===== src/rtl/control_sequencer.sv =====
`default_nettype none
// control_sequencer: hardwired Mini SRC control unit, fetch T0-T2 then opcode execute T3-T7. Rev 1.0
// Optional MEM_WAIT_EN: memory steps stall on Mem_ready; WAIT_MAX stalled cycles -> HALT with sticky Err.
module control_sequencer #(
  parameter bit          HALT_ON_ILLEGAL = 1'b1,
  parameter int unsigned WAIT_MAX        = 15
) (
  input  logic        Clock,
  input  logic        Clear_n,
  input  logic [31:0] IR,
  input  logic        CON_FF,
  input  logic        Stop,
  input  logic        Mem_ready,
  output logic        PCout,
  output logic        Zlowout,
  output logic        Zhighout,
  output logic        MDRout,
  output logic        HIout,
  output logic        LOout,
  output logic        InPortout,
  output logic        Cout,
  output logic        PCin,
  output logic        IRin,
  output logic        MARin,
  output logic        MDRin,
  output logic        Yin,
  output logic        Zin,
  output logic        HIin,
  output logic        LOin,
  output logic        CONin,
  output logic        RAin,
  output logic        OutPortIn,
  output logic        Gra,
  output logic        Grb,
  output logic        Grc,
  output logic        Rin,
  output logic        Rout,
  output logic        BAout,
  output logic        IncPC,
  output logic        Read,
  output logic        Write,
  output logic        ADD,
  output logic        SUB,
  output logic        AND,
  output logic        OR,
  output logic        NEG,
  output logic        NOT,
  output logic        Run,
  output logic        Err
);

  // Tn encodes as n so the low three bits give the step number directly.
  typedef enum logic [3:0] {
    S_T0 = 4'd0, S_T1 = 4'd1, S_T2 = 4'd2, S_T3 = 4'd3,
    S_T4 = 4'd4, S_T5 = 4'd5, S_T6 = 4'd6, S_T7 = 4'd7,
    S_RESET = 4'd8, S_HALT = 4'd9
  } state_t;

  localparam logic [4:0] OP_LD   = 5'b00000, OP_LDI  = 5'b00001, OP_ST   = 5'b00010;
  localparam logic [4:0] OP_ADD  = 5'b00011, OP_SUB  = 5'b00100, OP_AND  = 5'b00101;
  localparam logic [4:0] OP_OR   = 5'b00110, OP_ADDI = 5'b01100, OP_ANDI = 5'b01101;
  localparam logic [4:0] OP_ORI  = 5'b01110, OP_NEG  = 5'b10001, OP_NOT  = 5'b10010;
  localparam logic [4:0] OP_BR   = 5'b10011, OP_JR   = 5'b10100, OP_JAL  = 5'b10101;
  localparam logic [4:0] OP_IN   = 5'b10110, OP_OUT  = 5'b10111, OP_MFHI = 5'b11000;
  localparam logic [4:0] OP_MFLO = 5'b11001, OP_NOP  = 5'b11010, OP_HALT = 5'b11011;

  state_t     state_q, state_d;
  logic [4:0] op;
  logic [2:0] step, last_step;
  logic       legal, stop_op, alu_en;

  assign op   = IR[31:27];
  assign step = state_q[2:0];

  always_comb begin
    legal     = 1'b1;
    last_step = 3'd3;
    case (op)
      OP_LD, OP_ST:                            last_step = 3'd7;
      OP_LDI, OP_ADD, OP_SUB, OP_AND, OP_OR,
      OP_ADDI, OP_ANDI, OP_ORI:                last_step = 3'd5;
      OP_NEG, OP_NOT, OP_JAL:                  last_step = 3'd4;
      OP_BR:                                   last_step = 3'd6;
      OP_JR, OP_IN, OP_OUT, OP_MFHI, OP_MFLO,
      OP_NOP, OP_HALT:                         last_step = 3'd3;
      default:                                 legal     = 1'b0;
    endcase
    stop_op = (op == OP_HALT) || (HALT_ON_ILLEGAL && !legal);
  end

`ifdef MEM_WAIT_EN
  logic [7:0] wait_q, wait_d;
  logic       err_q, err_d, mem_step;
  assign Err = err_q;
`else
  logic unused_cfg;
  assign unused_cfg = ^{Mem_ready, WAIT_MAX[0]};
  assign Err        = 1'b0;
`endif
  logic unused_ir;
  assign unused_ir = ^IR[26:0];

  always_ff @(posedge Clock or negedge Clear_n) begin
    if (!Clear_n) begin
      state_q <= S_RESET;
`ifdef MEM_WAIT_EN
      wait_q  <= '0;
      err_q   <= 1'b0;
`endif
    end else begin
      state_q <= state_d;
`ifdef MEM_WAIT_EN
      wait_q  <= wait_d;
      err_q   <= err_d;
`endif
    end
  end

  always_comb begin
    state_d = state_q;
    {PCout, Zlowout, Zhighout, MDRout, HIout, LOout, InPortout, Cout} = '0;
    {PCin, IRin, MARin, MDRin, Yin, Zin, HIin, LOin, CONin, RAin, OutPortIn} = '0;
    {Gra, Grb, Grc, Rin, Rout, BAout, IncPC, Read, Write} = '0;
    {ADD, SUB, AND, OR, NEG, NOT} = '0;
    alu_en = 1'b0;
    Run    = (state_q != S_RESET) && (state_q != S_HALT);

    case (state_q)
      S_RESET: state_d = S_T0;
      S_HALT:  state_d = S_HALT;
      S_T0, S_T1, S_T2: state_d = state_t'(state_q + 4'd1);
      default: begin
        if (stop_op)                state_d = S_HALT;
        else if (step == last_step) state_d = Stop ? S_HALT : S_T0;
        else                        state_d = state_t'(state_q + 4'd1);
      end
    endcase

    case (state_q)
      S_T0: begin PCout = 1'b1; MARin = 1'b1; IncPC = 1'b1; Zin = 1'b1; end
      S_T1: begin Zlowout = 1'b1; PCin = 1'b1; Read = 1'b1; MDRin = 1'b1; end
      S_T2: begin MDRout = 1'b1; IRin = 1'b1; end
      S_RESET, S_HALT: ;
      default: begin
        case (op)
          OP_LD, OP_LDI, OP_ST: begin
            case (step)
              3'd3: begin Grb = 1'b1; BAout = 1'b1; Yin = 1'b1; end
              3'd4: begin Cout = 1'b1; ADD = 1'b1; Zin = 1'b1; end
              3'd5: begin
                Zlowout = 1'b1;
                if (op == OP_LDI) begin Gra = 1'b1; Rin = 1'b1; end
                else              MARin = 1'b1;
              end
              3'd6: begin
                MDRin = 1'b1;
                if (op == OP_ST) begin Gra = 1'b1; Rout = 1'b1; end
                else             Read = 1'b1;
              end
              3'd7: begin
                if (op == OP_ST) Write = 1'b1;
                else begin MDRout = 1'b1; Gra = 1'b1; Rin = 1'b1; end
              end
              default: ;
            endcase
          end
          OP_ADD, OP_SUB, OP_AND, OP_OR, OP_ADDI, OP_ANDI, OP_ORI: begin
            case (step)
              3'd3: begin Grb = 1'b1; Rout = 1'b1; Yin = 1'b1; end
              3'd4: begin
                alu_en = 1'b1; Zin = 1'b1;
                if (op[3]) Cout = 1'b1;
                else begin Grc = 1'b1; Rout = 1'b1; end
              end
              3'd5: begin Zlowout = 1'b1; Gra = 1'b1; Rin = 1'b1; end
              default: ;
            endcase
          end
          OP_NEG, OP_NOT: begin
            if (step == 3'd3) begin Grb = 1'b1; Rout = 1'b1; alu_en = 1'b1; Zin = 1'b1; end
            else begin Zlowout = 1'b1; Gra = 1'b1; Rin = 1'b1; end
          end
          OP_BR: begin
            // CON_FF is only consulted in the final step, after CONin has captured it.
            case (step)
              3'd3: begin Gra = 1'b1; Rout = 1'b1; CONin = 1'b1; end
              3'd4: begin PCout = 1'b1; Yin = 1'b1; end
              3'd5: begin Cout = 1'b1; ADD = 1'b1; Zin = 1'b1; end
              3'd6: begin Zlowout = 1'b1; PCin = CON_FF; end
              default: ;
            endcase
          end
          OP_JR:   begin Gra = 1'b1; Rout = 1'b1; PCin = 1'b1; end
          OP_JAL: begin
            if (step == 3'd3) begin PCout = 1'b1; RAin = 1'b1; Rin = 1'b1; end
            else begin Gra = 1'b1; Rout = 1'b1; PCin = 1'b1; end
          end
          OP_IN:   begin InPortout = 1'b1; Gra = 1'b1; Rin = 1'b1; end
          OP_OUT:  begin Gra = 1'b1; Rout = 1'b1; OutPortIn = 1'b1; end
          OP_MFHI: begin HIout = 1'b1; Gra = 1'b1; Rin = 1'b1; end
          OP_MFLO: begin LOout = 1'b1; Gra = 1'b1; Rin = 1'b1; end
          default: ;
        endcase
      end
    endcase

    if (alu_en) begin
      case (op)
        OP_ADD, OP_ADDI: ADD = 1'b1;
        OP_SUB:          SUB = 1'b1;
        OP_AND, OP_ANDI: AND = 1'b1;
        OP_OR, OP_ORI:   OR  = 1'b1;
        OP_NEG:          NEG = 1'b1;
        OP_NOT:          NOT = 1'b1;
        default: ;
      endcase
    end

`ifdef MEM_WAIT_EN
    // Counter is zero on entry to every access and counts stalled cycles within it.
    mem_step = (state_q == S_T1) || (op == OP_LD && state_q == S_T6) ||
               (op == OP_ST && state_q == S_T7);
    wait_d   = '0;
    err_d    = err_q;
    if (mem_step && !Mem_ready) begin
      if (wait_q == 8'(WAIT_MAX - 1)) begin
        state_d = S_HALT;
        err_d   = 1'b1;
      end else begin
        state_d = state_q;
        wait_d  = wait_q + 8'd1;
      end
    end
`endif
  end

endmodule
`default_nettype wire


===== config.mk =====
export PLATFORM = asap7
export DESIGN_NAME = control_sequencer
export DESIGN_NICKNAME = d
export VERILOG_FILES = /design/src/rtl/control_sequencer.sv
export SDC_FILE = /design/constraint.sdc
export NUM_CORES = 1
export LEC_CHECK = 0
export BUFFER_PORTS_ARGS = -buffer_cell BUFx2_ASAP7_75t_R
export CAP_MARGIN = 20
export CORE_UTILIZATION = 47
export CORNER = TC
export DETAILED_ROUTE_END_ITERATION = 7
export GPL_ROUTABILITY_DRIVEN = 0
export PLACE_DENSITY = 0.89
export SYNTH_ARGS = -nofsm -noshare
export SYNTH_HDL_FRONTEND = slang
export SYNTH_SLANG_ARGS = --single-unit

===== constraint.sdc =====
# times in ps, capacitances in fF
create_clock -name Clock -period 400 [get_ports Clock]
set_clock_uncertainty 10 [all_clocks]
set_input_delay 80 -clock Clock [delete_from_list [all_inputs] [get_ports Clock]]
set_output_delay 80 -clock Clock [all_outputs]
set_load 2 [all_outputs]

==> impl_metrics.toml, run 1 <==
[critical_path]
cp.arrival_ps = 303
rrSetupSlack_ps = 122
r2r_end = "state_q[3]$_DFF_PN1_"
end_kind = "primary output"
worstPathRequired_ps = 310
r2r-start = "state_q[1]$_DFF_PN0_"
cp_max_fo = 10
start_kind = "primary input"
reg2regPathDepth = 7
startpoint = "IR[27]"
path_class = "in2out"

[drt]
wl_per_cell_um = 1.665
ant_nets = 0
via_per_inst = 6.799
drtIter0Drc = 52
drc_errors = 0
dr_total_vias = 1829
firstDrtPassIters = 2
routed_wl_um = 448

[synthesis]
avgSynthCellArea_um2 = 0.1022
synthTopCellsByCount = "AND3x1 (26), AO21x1 (15), AND2x2 (14), INVx1 (14)"
ys_warn_count = 1
yosysMostFrequentCell = "AND3x1"
synth_area_um2 = 17.07
ys.flop_type = "DFFASRHQNx1"
async_reset_ff_share_pct = 100.0
synth_area_leader_cell = "AND3x1"
yosysTopAreaCellShare_pct = 13.32
synth.distinct_cells = 35
synthTopCellsByArea = "AND3x1 (13%), DFFASRHQNx1 (8.9%), AO21x1 (7.7%)"
syn_inst = 167
ys_ff_latch = 4
yosysSeqAreaShare_pct = 8.881

[timing]
hold_viol_final = 0
slew_headroom_pct = 76.76
fmax_mhz = 2544
fin_setup_tns_ps = 0
post-route-min-period_ps = 393.1
finalSetupViolations = 0
rsz0062_at_grt = "false"
drv_slew = 0
fin_crit_sh_pct = 98.26
worst_slew_pin_slew_ps = 74.37

[global_route]
overflow = 0
grtUsagem2_pct = 18.46
grt_max_degree = 14
top_usage_layer = "M2"
grt_pass1_vias = 1613
grt_util_m4_pct = 1.196
grt_pass1_wl_um = 717
use_m3_pct = 18.08
grt_util_all_layers_pct = 8.355

[clock_network]
cts_hold_buffers = 0
path_clk_slew_ps = 9
clock_latency_ps = 34
htreeDepth = 1
cts_root_buf = "BUFx2"
cts_inserted_buffers = 3
cts.sinks = 4
clk_path_buf_depth = 2
cts_tree = "done"

[cells_and_area]
layout-drive-gt1-share_pct = 52.00
antenna_cells = 0
area_delta_synth_final_pct = 32.71
largest_register_ffs = 4
fin_nets = 264
regMostFlops = "state_q"
reg_top3 = "state_q x4"

[power_and_ir_drop]
p_comb_share_pct = 85.9
power_per_cell_area_nw_per_um2 = 11650
switching_share_pct = 47.30
power_uw = 264.0
ir_worst_vdd_v = 0.002860
p_leak_uw = 0.02085
clkPwrFrac_pct = 4.6
power_switching_uw = 124.9
power_frac_seq_pct = 9.6
cell_internal_pwr_uw = 139.1

[floorplanning]
die_area_um2 = 64.43
dieWidth_um = 8.027
die-height_um = 8.027
num_io_pins = 73
rows = 22
initial_core_util_pct = 47.95
coreArea_um2 = 35.60

[place]
post-dp-hpwl_um = 359.3
io_buffers = 40

[status]
status = "finished clean"

[job]
cap_violations = 0

[worst_hold_path]
holdCritPathClass = "in2async"
[worst max-delay path by stage]
stage                         end  cells after the start
after floorplan           Zlowout                      7
after global placement        ADD                      8
after detailed placement      ADD                      8
after CTS                     ADD                      8
after global routing         Rout                      8
final                     Zlowout                      8
[cell families after synthesis]
family / after synthesis / share of synthesized area [%]
adders and majority gates: 1 / 0.7686
DFF: 4 / 8.881
and+or+nand+nor: 82 / 45.26
AOI/OAI and AO/OA: 46 / 31.26
other: 2 / 0.5124
xor gates and xnor gates: 1 / 0.9394
buffers and inverters: 31 / 12.38
[power groups by stage]
stage / Combinational (uW) / Clock [uW] / Sequential, uW
floorplan: 172 / 0 / 23.5
global placement: 212 / 0 / 26.7
detailed placement: 214 / 0 / 26.8
CTS: 224 / 12.1 / 24.9
global route: 236 / 12.5 / 25.8
finish: 227 / 12.1 / 25.3
[metrics by stage]
stage | utilization (%) | area, um^2 | instances | worst slack (ps) | hold WS, ps
finish | 63.64 | 22.66 | 269 | 6.945 | 27.93
global route | 63.64 | 22.66 | 269 | 1.021 | 27.38
CTS | 63.31 | 22.54 | 269 | 4.420 | 27.69
detailed placement | 61.92 | 22.05 | 263 | 4.720 | 65.16
global placement | 61.92 | 22.05 | 263 | 6.680 | 64.98
floorplan | - | 17.34 | 173 | 35.22 | 43.33
[routing by layer]
layer	vias to the layer above	wire length, um
M7	-	0
M6	0	0
M5	0	12
M4	23	49
M3	144	236
M2	952	149
M1	710	-
[critical path: stages]
cell and delay, ps:
BUFx2 30, INVx1 17, AND2x2 29, OA211x2 43, OA21x2 28, AO221x1 32, AO21x1 21, BUFx2 22
[cell usage in the layout, fill, tap and decap left out, types with 2 or more instances in the layout]
cell,synthesis,layout
OA211x2,6,6
AO32x1,4,4
NAND3x1,3,3
TIELOx1,1,4
INVx1,14,14
OR2x2,5,5
NAND2x1,9,9
AND3x1,26,25
OAI21x1,2,2
AO21x1,15,14
AO33x2,2,2
TIEHIx1,1,4
OA21x2,9,9
OR3x1,11,11
DFFASRHQNx1,4,4
AND2x2,14,14
AND3x4,1,2
NOR2x1,4,4
BUFx2,11,43
AND4x1,6,6
BUFx3,2,26
OA31x2,2,2
[area by class of cell]
| class | instances | area, um^2 |
|---|---|---|
| inverters | 14 | 0.6124 |
| repair buffers | 66 | 5.190 |
| multi-input cells | 130 | 13.49 |
| clock buffers | 3 | 0.2187 |
| flip-flops and latches | 4 | 1.516 |
| tie cells | 8 | 0.3499 |
| well taps | 44 | 1.283 |
| fillers | 211 | 12.95 |
[timing repair]
action                     CTS  global route
pin swaps                    0             1
setup buffers                3             0
gates resized for setup      1             2
setup endpoints to repair    2             3
Power figures use the tool's default switching activity.
==> run 2: changes to the inputs <==
- ABC_AREA: not set -> 1
- CORE_UTILIZATION: 47 -> 49
==> impl_metrics.toml, run 2 <==
[critical_path]
startpoint = "state_q[0]$_DFF_PN0_"
rrSetupSlack_ps = 124
reg2regPathDepth = 10
cp_max_fo = 5
start_kind = "flip-flop"
path_class = "reg2out"
r2r-start = "state_q[2]$_DFF_PN0_"
worstPathRequired_ps = 310
cp.arrival_ps = 303
end_kind = "primary output"
r2r_end = "state_q[0]$_DFF_PN0_"

[synthesis]
ys.flop_type = "DFFASRHQNx1"
async_reset_ff_share_pct = 100.0
ys_ff_latch = 4
synthTopCellsByCount = "NOR2x1 (22), INVx1 (21), NAND2x1 (21), AND3x1 (18), AND2x2 (13)"
ys_warn_count = 1
yosysMostFrequentCell = "NOR2x1"
synth_area_leader_cell = "NOR2x1"
synth.distinct_cells = 37
syn_inst = 189
yosysTopAreaCellShare_pct = 9.829
synthTopCellsByArea = "NOR2x1 (9.8%), NAND2x1 (9.4%), AND3x1 (8.0%)"
avgSynthCellArea_um2 = 0.1036
yosysSeqAreaShare_pct = 7.744
synth_area_um2 = 19.58

[timing]
drv_slew = 0
finalSetupViolations = 0
slew_headroom_pct = 82.83
worst_slew_pin_slew_ps = 54.95
fin_crit_sh_pct = 98.16
hold_viol_final = 0
post-route-min-period_ps = 392.6
fmax_mhz = 2547
rsz0062_at_grt = "false"
whs_ps = 28.04

[drt]
drc_errors = 0
ant_nets = 0
routed_wl_um = 489
via_per_inst = 6.006
dr_total_vias = 1880
firstDrtPassIters = 2
drtIter0Drc = 5
wl_per_cell_um = 1.562

[worst_hold_path]
holdCritPathClass = "in2async"

[power_and_ir_drop]
power_per_cell_area_nw_per_um2 = 9646
ir_worst_vdd_v = 0.002293
p_leak_uw = 0.02595

[global_route]
grt_pass1_vias = 1758
grt_pass1_wl_um = 774
grt_util_all_layers_pct = 8.541
overflow = 0
grt_max_degree = 10

[cells_and_area]
reg_top3 = "state_q x4"
antenna_cells = 0
largest_register_ffs = 4
layout-drive-gt1-share_pct = 49.44
area_delta_synth_final_pct = 37.60
nFillCells = 197
regMostFlops = "state_q"
design_area_um2 = 26.94
layout.cells.most_common_list = "BUFx3 (42), BUFx2 (40), INVx1 (20), NOR2x1 (20), NAND2x1 (19)"
fin_nets = 306
fin_cells = 313
layout.cells.most_common = "BUFx3"

[clock_network]
cts_hold_buffers = 0
path_clk_slew_ps = 10
htreeDepth = 1
clk_path_buf_depth = 2
cts_root_buf = "BUFx2"
cts_inserted_buffers = 3
cts.sinks = 4
cts_tree = "done"
clock_latency_ps = 34

[floorplanning]
initial_core_util_pct = 50.34
die-height_um = 8.321
rows = 23
num_io_pins = 73
die_area_um2 = 69.24
coreArea_um2 = 38.90
dieWidth_um = 8.321

[status]
status = "finished clean"

[place]
place_inst = 300
io_buffers = 40
post-dp-hpwl_um = 397
placed_area_um2 = 25.49

[job]
cap_violations = 0
run 2: cells by family (layout without fill, tap and decap cells):
group,count (synthesis),in the layout,share of synthesized area (%)
AOI/OAI and AO/OA,35,35,20.18
xor gates and xnor gates,2,2,1.638
buffers and inverters,43,115,15.19
DFF,4,4,7.744
and+or+nand+nor,103,103,54.80
other,2,8,0.4468
run 2: worst max-delay path by stage:
stage | to
after floorplan | OR
after global placement | SUB
after detailed placement | SUB
after CTS | Gra
after global routing | SUB
final | Gra
run 2: stage by stage:
step,setup slack [ps],power [uW],util (%),setup TNS [ps]
after floorplan,23.35,177.5,-,0
after global placement,1.761,219.4,65.52,0
after detailed placement,-5.951,222.8,65.52,-11.89
after CTS,2.782,245.7,67.47,0
after global routing,0.1853,269.3,69.27,0
final,7.354,259.9,69.27,0
run 2: critical path, stage by stage (launching register included):
cell	delay, ps
DFFASRHQNx1	71
BUFx3	30
NOR2x2	15
NAND2x1	11
INVx1	22
AND3x1	32
NOR2x1	14
AND2x2	21
AND4x1	17
AOI21x1	11
BUFx2	23
run 2: cell type report:
class,count,area [um^2],share of cell area (%)
clock buffer,3,0.2187,0.8117
inverter,31,1.604,5.952
multi-input combinational,140,15.25,56.60
sequential,4,1.516,5.628
tap,46,1.341,4.978
tie,8,0.3499,1.299
timing repair buffer,81,6.663,24.73
run 2: power by group:
group / internal (uW) / switching, uW
Combinational: 96.8 / 125
Clock: 7.53 / 4.58
Sequential: 19.8 / 6.27
Total: 124 / 136
run 2: timing repair:
action,CTS,global route
gates resized for setup,4,5
setup buffers,4,6
endpoints found under the setup margin,6,8
pin swaps,1,6
run 2: per-layer routing:
layer  global-route usage (%)  share of wire, %  vias up  wire length (um)
M1                          -                 -      751                 -
M2                      17.59                33      965               160
M3                      19.58                53      139               257
M4                      2.134                11       25                56
M5                      1.537               3.1        0                15
M6                          0                 0        0                 0
M7                          0                 0        -                 0
